## src/rtl/spi_master_gen.sv

```systemverilog
// Parametrised SPI master: configurable word width, SCK divider, per-transfer CPOL/CPHA
// and several active-low slave selects. Every pin-facing output comes straight from a flop.
module spi_master_gen #(
  parameter int DATA_W  = 8,
  parameter int CLK_DIV = 2,
  parameter int NUM_CS  = 1,
  parameter int CS_W    = (NUM_CS > 1) ? $clog2(NUM_CS) : 1
) (
  input  logic              clk,
  input  logic              rst,
  input  logic              start,
  input  logic              cpol,
  input  logic              cpha,
  input  logic [CS_W-1:0]   cs_sel,
  input  logic [DATA_W-1:0] tx_data,
  output logic [DATA_W-1:0] rx_data,
  output logic              busy,
  output logic              done,
  output logic              sck,
  output logic              mosi,
  input  logic              miso,
  output logic [NUM_CS-1:0] ss_n
);

  localparam int DIV_W  = $clog2(CLK_DIV + 1);
  localparam int EDGE_W = $clog2(2 * DATA_W + 1);
  localparam logic [DIV_W-1:0]  DIV_LAST  = DIV_W'(CLK_DIV - 1);
  localparam logic [EDGE_W-1:0] EDGE_LAST = EDGE_W'(2 * DATA_W);

  typedef enum logic [1:0] {IDLE, SETUP, XFER, HOLD} state_e;

  state_e state_q, state_d;

  logic [DIV_W-1:0]  div_q, div_d;
  logic [EDGE_W-1:0] edge_q, edge_d;
  logic              cpol_q, cpol_d;
  logic              cpha_q, cpha_d;
  logic [DATA_W-1:0] tx_sh_q, tx_sh_d;
  logic [DATA_W-1:0] rx_sh_q, rx_sh_d;
  logic [DATA_W-1:0] rx_data_q, rx_data_d;
  logic              sck_q, sck_d;
  logic              mosi_q, mosi_d;
  logic              done_q, done_d;
  logic [NUM_CS-1:0] ss_n_q, ss_n_d;

  logic              cs_ok;
  logic              accept;
  logic              tick;
  logic              edge_fire;
  logic              edge_lead;
  logic              edge_final;
  logic [EDGE_W-1:0] edge_next;

  assign cs_ok  = (32'(cs_sel) < 32'(NUM_CS));
  assign accept = (state_q == IDLE) && start && cs_ok;
  assign tick   = (div_q == DIV_LAST);

  // An SCK edge fires at the end of every half-period; the SETUP->XFER step is edge 1.
  always_comb begin
    edge_fire  = 1'b0;
    edge_next  = edge_q + EDGE_W'(1);
    if (tick) begin
      if (state_q == SETUP) begin
        edge_fire = 1'b1;
      end else if ((state_q == XFER) && (edge_q != EDGE_LAST)) begin
        edge_fire = 1'b1;
      end
    end
    edge_lead  = edge_next[0];
    edge_final = (edge_next == EDGE_LAST);
  end

  always_ff @(posedge clk or posedge rst) begin
    if (rst) begin
      state_q <= IDLE;
    end else begin
      state_q <= state_d;
    end
  end

  always_comb begin
    state_d = state_q;
    case (state_q)
      IDLE:  if (accept) state_d = SETUP;
      SETUP: if (tick) state_d = XFER;
      XFER:  if (tick && (edge_q == EDGE_LAST)) state_d = HOLD;
      HOLD:  if (tick) state_d = IDLE;
      default: state_d = IDLE;
    endcase
  end

  always_comb begin
    div_d     = (state_q == IDLE || tick) ? '0 : div_q + DIV_W'(1);
    edge_d    = edge_q;
    cpol_d    = cpol_q;
    cpha_d    = cpha_q;
    tx_sh_d   = tx_sh_q;
    rx_sh_d   = rx_sh_q;
    rx_data_d = rx_data_q;
    sck_d     = sck_q;
    mosi_d    = mosi_q;
    done_d    = 1'b0;
    ss_n_d    = ss_n_q;

    case (state_q)
      IDLE: begin
        sck_d  = cpol;
        mosi_d = 1'b0;
        ss_n_d = '1;
        edge_d = '0;
        if (accept) begin
          cpol_d  = cpol;
          cpha_d  = cpha;
          tx_sh_d = tx_data;
          rx_sh_d = '0;
          mosi_d  = cpha ? mosi_q : tx_data[DATA_W-1];
          for (int i = 0; i < NUM_CS; i++) begin
            ss_n_d[i] = (cs_sel != CS_W'(i));
          end
        end
      end
      SETUP: sck_d = cpol_q;
      HOLD: begin
        sck_d = cpol_q;
        if (tick) begin
          ss_n_d    = '1;
          mosi_d    = 1'b0;
          done_d    = 1'b1;
          rx_data_d = rx_sh_q;
        end
      end
      default: ;
    endcase

    // cpha=0 samples on leading / shifts on trailing edges; cpha=1 the other way round.
    if (edge_fire) begin
      sck_d  = ~sck_q;
      edge_d = edge_next;
      if (edge_lead ^ cpha_q) begin
        rx_sh_d = {rx_sh_q[DATA_W-2:0], miso};
      end
      if (cpha_q && edge_lead) begin
        mosi_d  = tx_sh_q[DATA_W-1];
        tx_sh_d = tx_sh_q << 1;
      end else if (!cpha_q && !edge_lead && !edge_final) begin
        mosi_d  = tx_sh_q[DATA_W-2];
        tx_sh_d = tx_sh_q << 1;
      end
    end
  end

  always_ff @(posedge clk or posedge rst) begin
    if (rst) begin
      div_q     <= '0;
      edge_q    <= '0;
      cpol_q    <= 1'b0;
      cpha_q    <= 1'b0;
      tx_sh_q   <= '0;
      rx_sh_q   <= '0;
      rx_data_q <= '0;
      sck_q     <= 1'b0;
      mosi_q    <= 1'b0;
      done_q    <= 1'b0;
      ss_n_q    <= '1;
    end else begin
      div_q     <= div_d;
      edge_q    <= edge_d;
      cpol_q    <= cpol_d;
      cpha_q    <= cpha_d;
      tx_sh_q   <= tx_sh_d;
      rx_sh_q   <= rx_sh_d;
      rx_data_q <= rx_data_d;
      sck_q     <= sck_d;
      mosi_q    <= mosi_d;
      done_q    <= done_d;
      ss_n_q    <= ss_n_d;
    end
  end

  assign busy    = (state_q != IDLE);
  assign done    = done_q;
  assign sck     = sck_q;
  assign mosi    = mosi_q;
  assign ss_n    = ss_n_q;
  assign rx_data = rx_data_q;

endmodule

```

## config.mk

```make
export PLATFORM = ihp-sg13g2
export DESIGN_NAME = spi_master_gen
export DESIGN_NICKNAME = d
export VERILOG_FILES = /design/src/rtl/spi_master_gen.sv
export SDC_FILE = /design/constraint.sdc
export NUM_CORES = 1
export LEC_CHECK = 0
export BUFFER_PORTS_ARGS = -buffer_cell sg13g2_buf_2
export CORE_MARGIN = 20
export CORE_UTILIZATION = 55
export DETAILED_ROUTE_END_ITERATION = 8
export PLACE_DENSITY = 0.8
export SKIP_LAST_GASP = 1
export SLEW_MARGIN = 15
export SYNTH_ARGS = -nofsm -noshare
export SYNTH_HDL_FRONTEND = slang
export SYNTH_SLANG_ARGS = --single-unit
```

## constraint.sdc

```tcl
create_clock -name clk -period 2.5 [get_ports clk]
set_input_delay 0.5 -clock clk [delete_from_list [all_inputs] [get_ports clk]]
set_output_delay 0.5 -clock clk [all_outputs]
set_load 0.005 [all_outputs]
```

==> impl_metrics.env, run 1 <==
export IMPL_htree_num_levels=3
export IMPL_die_w_um=119
export IMPL_cts_buffer_depth=2
export IMPL_gr_usage_all_layers_pct=5.97
export IMPL_drive_gt1_share_pct=19.1
export IMPL_instances_no_fill=215
export IMPL_setup_tns_final_ps=0
export IMPL_yosys_top_cells_area="dfrbpq_1, mux2_1, and2_1, nand2_1, o21ai_1"
export IMPL_synth_avg_cell_area_um2=19.9
export IMPL_cts_tree="done"
export IMPL_io_buffers=27
export IMPL_placed_area_um2=3680
export IMPL_tap_cells=0
export IMPL_antenna_found_initial=0
export IMPL_diodes=0
export IMPL_syn_area_um2=3420
export IMPL_syn2layout_area_growth_pct=11.8
export IMPL_required_ps=2610
export IMPL_hp_start="div_q[0]$_DFF_PP0_"
export IMPL_hold_path_end="div_q[0]$_DFF_PP0_"
export IMPL_start_util_pct=57.8
export IMPL_finalCritPeriodShare_pct=62.9
export IMPL_routabilityCongestion=0.510
export IMPL_power_mw=2.20
export IMPL_clock_latency_ps=230
export IMPL_cts_setup_buffers=0
export IMPL_cts_sinks=39
export IMPL_end_kind="flop"
export IMPL_hold_path_class="reg -> reg"
export IMPL_num_fill_cells=284
export IMPL_grt_max_degree=9
export IMPL_reg2regPathDepth=6
export IMPL_pwr_density_cell_nw_per_um2=576
export IMPL_yosys_warnings=1
export IMPL_nets=231
export IMPL_drc=0
export IMPL_synth_comb_area_leader="multiplexers"
export IMPL_worstHoldPathCells=1
export IMPL_num_rows=20
export IMPL_root_buffer="buf_4"
export IMPL_vias=1333
export IMPL_hold_violations=0
export IMPL_post_drt_wl_per_cell_um=26.3
export IMPL_grt_pass1_vias=1402
export IMPL_yosys_mux_area_fraction_pct=17.0
export IMPL_rsz0062_at_grt="no"
export IMPL_dpl_hpwl_um=4420
export IMPL_ys_seq_elements=39
export IMPL_synth_compound_area_share_pct=8.33
export IMPL_ir_drop_v=0.00482
export IMPL_synthDistinctLibCells=25
export IMPL_fin_hold_ws_ps=276
export IMPL_status="finished, final reports clean"
export IMPL_cts_resized=0
export IMPL_worstMarginPinSlew_ps=478
export IMPL_grt_pass1_wl_um=9050
export IMPL_synth_xor_area_share_pct=0.425
export IMPL_fp_coreArea_um2=5910
export IMPL_setup_violations=0
export IMPL_numCtsBuffers=9
export IMPL_dr_pass1_iters=4
export IMPL_overflow=0
export IMPL_vias_per_cell=6.20
export IMPL_r2r_start="state_q[0]$_DFFE_PP0P_"
export IMPL_hold_buffers=0
export IMPL_synthCells=172
export IMPL_cts_clk_slew_worst_paths_ps=40
export IMPL_fin_skew_ps=5.22
export IMPL_die_h_um=119
export IMPL_cp_data_arrival_time_ps=1680
export IMPL_critPathMaxFanout=8
export IMPL_period_needed_ps=1570
export IMPL_dieArea_um2=14100
export IMPL_yosys_area_top_type="dfrbpq_1"
export IMPL_ant_nets=0
export IMPL_slew_headroom_pct=80.9
export IMPL_reg2reg_slack_ps=930
export IMPL_syn_nets=187
export IMPL_critPathLaunchType="flop"
export IMPL_worstSetupPathType="reg -> reg"
export IMPL_r2r_end="rx_sh_q[3]$_DFF_PP0_"
export IMPL_maxCapViolCount=0
export IMPL_leakagePower_nw=154
export IMPL_routed_wl_um=5640
export IMPL_dp_cells=205
export IMPL_final_area_um2=3820
export IMPL_slew_viol_final=0
export IMPL_drtIter0Drc=37
export IMPL_pin_count=28
export IMPL_drv_fanout=0
export IMPL_synthSimpleGateAreaFrac_pct=14.9
export IMPL_fmax_mhz=636
export IMPL_ys_seq_area_share_pct=55.9
export IMPL_synth_top_area_share_pct=55.9
cell families after synthesis:
group                  after synthesis
AO/OA/AOI/OAI                       28
buffers and inverters               14
flip-flops                          39
AND/OR/NAND/NOR                     58
multiplexers                        32
XOR/XNOR                             1
state kept, by name (all words and copies together), names as in the netlist:
signal   cells
cpol_q       1
tx_sh_q      8
mosi         1
state_q      2
rx_sh_q      8
cpha_q       1
done         1
ss_n         1
div_q        2
edge_q       5
rx_data      8
sck          1
metal layers:
layer | global-route usage [%] | up-vias | wire (um)
Metal5 | 0 | - | 0
Metal4 | 0.102 | 0 | 91
Metal3 | 8.36 | 23 | 2300
Metal2 | 16.5 | 604 | 3250
Metal1 | - | 706 | -
critical path, stage by stage, from the launching register on:
cell and delay (ps):
dfrbpq_1 190, nor2_1 210, nand3b_1 440, buf_1 240, buf_1 160, and2_1 110
mux2_1 110
synth_stat cells (all sizes together):
| cell type | number |
|---|---|
| or2 | 1 |
| nand2b | 7 |
| nand3 | 2 |
| xnor2 | 1 |
| nor3 | 5 |
| nor2 | 9 |
| a22oi | 4 |
| nand3b | 1 |
| mux2 | 32 |
| nand2 | 14 |
| nor2b | 5 |
| dfrbpq | 39 |
| and3 | 1 |
| a21o | 5 |
| nor4 | 1 |
| and2 | 12 |
| o21ai | 10 |
| inv | 5 |
| buf | 9 |
| a21oi | 9 |
cells in the final DEF (no fill, tap or decap), types with 2 or more instances in the layout:
| cell | n |
|---|---|
| nand2b_1 | 7 |
| inv_1 | 5 |
| a22oi_1 | 4 |
| buf_1 | 15 |
| nand2_1 | 14 |
| nand3_1 | 2 |
| buf_4 | 9 |
| dfrbpq_1 | 39 |
| a21o_1 | 5 |
| buf_2 | 27 |
| mux2_1 | 32 |
| o21ai_1 | 10 |
| nor2b_1 | 5 |
| nor2_1 | 8 |
| a21oi_1 | 8 |
| nor3_1 | 5 |
| and2_1 | 12 |
power breakdown:
part	switching [mW]	internal (mW)
combinational	0.298	0.354
clock	0.134	0.133
sequential	0.0969	1.18
total	0.529	1.67
final cells by class:
class / instances / area, um^2 / area share, %
flip-flops and latches: 39 / 1910 / 50.0
multi-input cells: 119 / 1390 / 36.4
repair buffers: 42 / 354 / 9.26
clock buffers: 9 / 131 / 3.42
inverters: 5 / 29.0 / 0.760
clock inverters: 1 / 5.44 / 0.143
worst max-delay path by stage:
stage,slack [ps],end,cells after the start,from
after floorplan,1110,cpha_q$_DFFE_PP0P_,1,rst
after global placement,890,rx_sh_q[0]$_DFF_PP0_,6,cs_sel
after detailed placement,840,rx_sh_q[4]$_DFF_PP0_,6,cs_sel
after CTS,950,rx_sh_q[0]$_DFF_PP0_,6,state_q[0]$_DFFE_PP0P_
after global routing,840,rx_sh_q[4]$_DFF_PP0_,6,state_q[1]$_DFFE_PP0P_
final,930,rx_sh_q[3]$_DFF_PP0_,6,state_q[0]$_DFFE_PP0P_
metrics by stage:
step                      utilization, %  setup slack [ps]
after floorplan                        -              1110
after global placement              62.3               891
after detailed placement            62.3               838
after CTS                           64.6               948
after global routing                64.6               844
final                               64.6               927
No activity file was read; power rests on OpenSTA's default activity.
==> inputs of run 2 (changes only) <==
--- a/config.mk
+++ b/config.mk
@@ -5,11 +5,12 @@
 export SDC_FILE = /design/constraint.sdc
 export NUM_CORES = 1
 export LEC_CHECK = 0
+export ABC_AREA = 1
 export BUFFER_PORTS_ARGS = -buffer_cell sg13g2_buf_2
 export CORE_MARGIN = 20
-export CORE_UTILIZATION = 55
+export CORE_UTILIZATION = 51
 export DETAILED_ROUTE_END_ITERATION = 8
-export PLACE_DENSITY = 0.8
+export PLACE_DENSITY = 0.78
 export SKIP_LAST_GASP = 1
 export SLEW_MARGIN = 15
 export SYNTH_ARGS = -nofsm -noshare
==> constraint.sdc (replaced) <==
create_clock -name clk -period 1.3 [get_ports clk]
set_input_delay 0.26 -clock clk [delete_from_list [all_inputs] [get_ports clk]]
set_output_delay 0.26 -clock clk [all_outputs]
set_load 0.005 [all_outputs]
==> run 2 against run 1 <==
  * Wire length decreased by 6.6%
  * Largest cell class unchanged
  * Maximum frequency increased by 38%
  * Area after synthesis increased by 1.9%
  * Non-clock buffer count increased by 4
  * Critical path depth up 4
  * Die area up 6.5%
  * Clock power rose by 91%
  * Total power rose by 98%
  * Clock-buffer cell count is the same
  * Flip-flop and latch count did not move
  * Critical endpoint is now tx_sh_q[5]$_DFF_PP0_
  * Synthesized cell count increased by 27%
==> impl_metrics.env, run 2 <==
export IMPL_status="finished, final reports clean"
export IMPL_synth_top_area_share_pct=54.9
export IMPL_cts_resized=0
export IMPL_routabilityCongestion=0.501
export IMPL_worstMarginPinSlew_ps=215
export IMPL_p_sw_share_pct=27.3
export IMPL_cts_clk_slew_worst_paths_ps=40
export IMPL_start_util_pct=53.4
export IMPL_period_needed_ps=1140
export IMPL_clockPowerShare_pct=11.7
export IMPL_gr_usage_all_layers_pct=5.11
export IMPL_syn2layout_area_growth_pct=11.8
export IMPL_root_buffer="buf_4"
export IMPL_r2r_start="edge_q[0]$_DFFE_PP0P_"
export IMPL_critPathMaxStageDelay_ps=240
export IMPL_seq_power_share_pct=58.4
export IMPL_syn_area_um2=3480
export IMPL_die_w_um=123
export IMPL_cp_data_arrival_time_ps=1240
export IMPL_synthDistinctLibCells=21
export IMPL_finalCritPeriodShare_pct=88.0
export IMPL_fin_skew_ps=7.81
export IMPL_fmax_mhz=874
export IMPL_htree_num_levels=3
export IMPL_grt_max_degree=9
export IMPL_setup_violations=0
export IMPL_timing_final_ws_setup_ps=156
export IMPL_dp_slack_ps=116
export IMPL_setup_tns_final_ps=0
export IMPL_power_mw=4.36
export IMPL_wl_metal4_um=30
export IMPL_cp_slowest_cell="dfrbpq_1"
export IMPL_fp_coreArea_um2=6520
export IMPL_overflow=0
export IMPL_cts_buffer_depth=2
export IMPL_end_kind="flop"
export IMPL_drive_gt1_share_pct=23.6
export IMPL_pwr_density_cell_nw_per_um2=1120
export IMPL_synth_common_cells="dfrbpq_1, nand2_1, inv_1"
export IMPL_synth_most_common_cell="dfrbpq_1"
export IMPL_yosys_top_cells_area="dfrbpq_1, nand2_1, nand3_1, o21ai_1, inv_1"
export IMPL_synth_avg_cell_area_um2=15.9
export IMPL_ys_seq_elements=39
export IMPL_drv_fanout=0
export IMPL_hp_start="tx_data[0]"
export IMPL_hold_buffers=0
export IMPL_nets=283
export IMPL_drtIter0Drc=62
export IMPL_wl_metal2_um=3040
export IMPL_io_buffers=27
export IMPL_drc=0
export IMPL_switchingPower_mw=1.19
export IMPL_required_ps=1400
export IMPL_hold_violations=0
export IMPL_ir_drop_v=0.0101
export IMPL_pin_count=28
export IMPL_rsz0062_at_grt="no"
export IMPL_die_h_um=123
export IMPL_clock_latency_ps=220
export IMPL_slew_headroom_pct=91.4
export IMPL_tap_cells=0
export IMPL_synth_main_ff_cell="dfrbpq_1"
export IMPL_p_int_mw=3.17
export IMPL_ant_nets=0
export IMPL_grt_pass1_wl_um=8610
export IMPL_antenna_found_initial=0
export IMPL_startpoint="edge_q[0]$_DFFE_PP0P_"
export IMPL_routed_wl_um=5270
export IMPL_cts_setup_buffers=0
export IMPL_cts_tree="done"
export IMPL_yosys_warnings=1
export IMPL_critPathLaunchType="flop"
export IMPL_grt_pass1_vias=1447
export IMPL_synthCells=219
export IMPL_vias=1434
export IMPL_slew_viol_final=0
export IMPL_worstSetupPathType="reg -> reg"
export IMPL_hold_path_class="in -> reg"
export IMPL_path_common_cell="nand2_2"
export IMPL_cts_sinks=39
export IMPL_combPwrFrac_pct=29.9
export IMPL_post_drt_wl_per_cell_um=19.8
export IMPL_crit_chain="nand2_2, nor2b_2, nand3_1, nand2_2, nand2_2, nand2_2, buf_1, nand2_1, nand2_1, nand2_1"
export IMPL_dpl_hpwl_um=4200
export IMPL_critPathMaxFanout=8
export IMPL_mostFrequentLayoutCell="dfrbpq_1"
export IMPL_syn_nets=234
export IMPL_numCtsBuffers=9
export IMPL_maxCapViolCount=0
export IMPL_diodes=0
export IMPL_route_metal3_wl_um=2200
export IMPL_vias_per_cell=5.37
export IMPL_dr_pass1_iters=4
export IMPL_leakagePower_nw=187
export IMPL_final_cell_mix="dfrbpq_1, nand2_1, buf_2, inv_1, nand3_1"
export IMPL_dieArea_um2=15000
export IMPL_num_rows=21
export IMPL_ys_seq_area_share_pct=54.9
export IMPL_yosys_area_top_type="dfrbpq_1"
run 2: cell types whose count changed after synthesis, moves of 4 or more:
cell      before  now
and2_1        12    0
buf_1          5    1
inv_1          4   29
mux2_1        32    2
nand2_1       14   35
nand2_2        0   13
nand2b_1       7    2
nand3_1        2   28
nor2_1         8   17
o21ai_1       10   20
run 2: worst paths after layout:
kind / end / slack (ps) / cells after the start
max: tx_sh_q[5]$_DFF_PP0_ / 160 / 10
min: tx_sh_q[0]$_DFF_PP0_ / 220 / 3
max reg2reg: tx_sh_q[5]$_DFF_PP0_ / 160 / 10
min in group asynchronous: rx_sh_q[6]$_DFF_PP0_ / 410 / 2
max in group asynchronous: rx_data[1]$_DFFE_PP0P_ / 600 / 3
min reg2reg: div_q[0]$_DFF_PP0_ / 280 / 1
run 2: worst max-delay path, delay by kind of cell (launching register included):
kind                   cells  cell delay (ps)
AND/OR/NAND/NOR            9              640
flip-flops                 1              240
buffers and inverters      1              140
run 2: power by group through the flow:
stage / sequential [mW] / combinational, mW / clock, mW
6_report: 2.55 / 1.30 / 0.509
5_1_grt: 2.58 / 1.50 / 0.566
4_1_cts: 2.55 / 1.32 / 0.526
3_5_place_dp: 2.57 / 1.31 / 0
3_3_place_gp: 2.56 / 1.27 / 0
2_1_floorplan: 2.53 / 1.04 / 0
run 2: cells by family (layout without fill, tap and decap cells):
family | after synthesis | after routing | share of synthesized area, %
AND/OR/NAND/NOR | 104 | 104 | 25.4
buffers and inverters | 39 | 87 | 9.18
AO/OA/AOI/OAI | 35 | 35 | 9.43
multiplexers | 2 | 2 | 1.04
flip-flops | 39 | 39 | 54.9
run 2: area by class of cell:
| type | instances | area (um^2) |
|---|---|---|
| repair buffers | 46 | 415 |
| clock inverters | 1 | 5.44 |
| clock buffers | 9 | 131 |
| multi-input cells | 141 | 1250 |
| flip-flops and latches | 39 | 1910 |
| inverters | 31 | 180 |
| fillers | 343 | 2620 |
run 2: metrics by stage:
| stage | hold slack (ps) | area, um^2 | utilization, % | instances |
|---|---|---|---|---|
| floorplan | 259 | 3480 | - | 219 |
| global placement | 269 | 3750 | 57.6 | 257 |
| detailed placement | 274 | 3750 | 57.6 | 257 |
| CTS | 209 | 3890 | 59.7 | 267 |
| global route | 206 | 3890 | 59.7 | 267 |
| finish | 220 | 3890 | 59.7 | 267 |
run 2: per-layer routing:
metal | track usage (%) | share of wire, % | up-vias
Metal3 | 8.31 | 42 | 10
Metal5 | 0 | 0 | -
Metal4 | 0 | 0.57 | 0
Metal1 | - | - | 834
Metal2 | 12.7 | 58 | 590
==> inputs of run 3 (changes only) <==
--- a/config.mk
+++ b/config.mk
@@ -8,9 +8,11 @@
 export ABC_AREA = 1
 export BUFFER_PORTS_ARGS = -buffer_cell sg13g2_buf_2
 export CORE_MARGIN = 20
-export CORE_UTILIZATION = 51
+export CORE_UTILIZATION = 53
+export CTS_BUF_LIST = sg13g2_buf_4 sg13g2_buf_8
 export DETAILED_ROUTE_END_ITERATION = 8
-export PLACE_DENSITY = 0.78
+export PLACE_DENSITY = 0.8
+export RECOVER_POWER = 50
 export SKIP_LAST_GASP = 1
 export SLEW_MARGIN = 15
 export SYNTH_ARGS = -nofsm -noshare
==> run 3 against run 2 <==
  * Die area decreased by 2.6%
  * Cell area unchanged
  * Clock skew decreased by 1.7 ps
  * Worst setup slack got worse by 57 ps
  * Largest power group unchanged
  * Flip-flop and latch count unchanged
  * Final cell count increased by 1.1%
  * Register-to-register slack got worse by 60 ps
==> impl_metrics.env, run 3 (same netlist as run 2, synthesis figures left out) <==
export IMPL_critPathTopFamily="simple AND/OR/NAND/NOR gates"
export IMPL_r2r_start="state_q[0]$_DFFE_PP0P_"
export IMPL_r2r_end="sck$_DFFE_PP0P_"
export IMPL_cts_tree="done"
export IMPL_setup_tns_final_ps=0
export IMPL_critPathMaxFanout=8
export IMPL_htree_num_levels=3
export IMPL_wl_metal2_um=3050
export IMPL_drv_fanout=0
export IMPL_cp_data_arrival_time_ps=1290
export IMPL_grt_pass1_vias=1586
export IMPL_dieArea_um2=14600
export IMPL_rsz0062_at_grt="no"
export IMPL_vias_per_cell=5.69
export IMPL_required_ps=1390
export IMPL_reg2reg_slack_ps=100
export IMPL_mostFrequentLayoutCell="dfrbpq_1"
export IMPL_drive_gt1_share_pct=20.0
export IMPL_pwr_density_cell_nw_per_um2=1130
export IMPL_top_layer_used="Metal4"
export IMPL_worstMarginPinSlew_ps=247
export IMPL_grt_pass1_wl_um=9300
export IMPL_wl_metal4_um=103
export IMPL_placed_area_um2=3760
export IMPL_post_drt_wl_per_cell_um=20.9
export IMPL_end_kind="flop"
export IMPL_root_buffer="buf_4"
export IMPL_grt_max_degree=9
export IMPL_setup_violations=0
export IMPL_worst_path_buf_inv=3
export IMPL_start_util_pct=57.1
export IMPL_routed_wl_um=5630
export IMPL_hp_start="miso"
export IMPL_tap_cells=0
export IMPL_fin_skew_ps=6.15
export IMPL_pin_count=28
export IMPL_reg2regPathDepth=9
export IMPL_final_area_um2=3890
export IMPL_syn2layout_area_growth_pct=11.8
export IMPL_gr_usage_all_layers_pct=5.82
export IMPL_clock_latency_ps=220
export IMPL_cts_resized=0
export IMPL_cts_sinks=39
export IMPL_nets=286
export IMPL_routabilityCongestion=0.489
export IMPL_cp_slowest_cell="dfrbpq_1"
export IMPL_worstHoldPathCells=3
export IMPL_antenna_found_initial=0
export IMPL_vias=1537
export IMPL_drc=0
export IMPL_leakagePower_nw=157
export IMPL_drtIter0Drc=97
export IMPL_worstSetupPathType="reg -> reg"
export IMPL_io_buffers=27
export IMPL_overflow=0
export IMPL_diodes=0
export IMPL_num_fill_cells=326
export IMPL_fmax_mhz=833
export IMPL_hold_path_end="rx_sh_q[0]$_DFF_PP0_"
export IMPL_die_h_um=121
export IMPL_die_w_um=121
export IMPL_status="finished, final reports clean"
export IMPL_crit_chain="nor2_2, inv_4, nand2_2, nor2_2, nor2b_2, buf_1, buf_1, nand2b_1, o21ai_1"
export IMPL_slew_viol_final=0
export IMPL_num_rows=20
export IMPL_finalCritPeriodShare_pct=92.4
export IMPL_dr_pass1_iters=4
export IMPL_period_needed_ps=1200
export IMPL_ir_drop_v=0.0208
export IMPL_cts_buffer_depth=2
export IMPL_ant_nets=0
export IMPL_maxCapViolCount=0
export IMPL_final_cell_mix="dfrbpq_1, nand2_1, inv_1, nand3_1"
export IMPL_hold_buffers=0
export IMPL_dpl_hpwl_um=4400
export IMPL_fp_coreArea_um2=6100
export IMPL_critPathLaunchType="flop"
export IMPL_power_mw=4.40
export IMPL_hold_violations=0
export IMPL_critPathMaxStageDelay_ps=240
export IMPL_numCtsBuffers=9
export IMPL_route_metal3_wl_um=2480
export IMPL_fin_hold_ws_ps=212
export IMPL_slew_headroom_pct=90.2
export IMPL_hold_path_class="in -> reg"
export IMPL_cts_setup_buffers=0
export IMPL_cts_clk_slew_worst_paths_ps=40
[run 3: how the worst max path moves through the flow]
stage               cells past startpoint  slack (ps)              startpoint                    to
CTS                                     9         120  state_q[0]$_DFFE_PP0P_       sck$_DFFE_PP0P_
global route                            9          10  state_q[0]$_DFFE_PP0P_  tx_sh_q[7]$_DFF_PP0_
global placement                        8         160   edge_q[0]$_DFFE_PP0P_  rx_sh_q[5]$_DFF_PP0_
finish                                  9         100  state_q[0]$_DFFE_PP0P_       sck$_DFFE_PP0P_
floorplan                               1         150                     rst    cpha_q$_DFFE_PP0P_
detailed placement                      9         140  state_q[0]$_DFFE_PP0P_       sck$_DFFE_PP0P_
[run 3: tightest hold or removal path: stages]
cell and delay (ps):
buf_2 60, inv_1 30, o21ai_1 50
[run 3: per-stage QoR]
| stage | util (%) | setup slack, ps | cells |
|---|---|---|---|
| 5_1_grt | 63.8 | 11.5 | 270 |
| 3_5_place_dp | 61.7 | 135 | 260 |
| 4_1_cts | 63.9 | 116 | 270 |
| 3_3_place_gp | 61.7 | 158 | 260 |
| 6_report | 63.8 | 98.8 | 270 |
| 2_1_floorplan | - | 153 | 219 |
[run 3: cell type report]
cell class | instances | area [um^2] | area share [%]
clock buffer | 9 | 131 | 3.36
clock inverter | 1 | 5.44 | 0.140
inverter | 31 | 180 | 4.62
multi-input combinational | 141 | 1250 | 32.1
sequential | 39 | 1910 | 49.1
timing repair buffer | 49 | 415 | 10.7
[run 3: per-layer routing]
layer	vias up	global-route usage [%]
Metal3	28	9.63
Metal2	670	14.2
Metal5	-	0
Metal1	839	-
Metal4	0	0
[run 3: where the power goes]
group	switching (mW)	total [mW]	internal, mW
Sequential	0.195	2.55	2.36
Combinational	0.774	1.33	0.561
Clock	0.256	0.512	0.256
Total	1.22	4.40	3.17
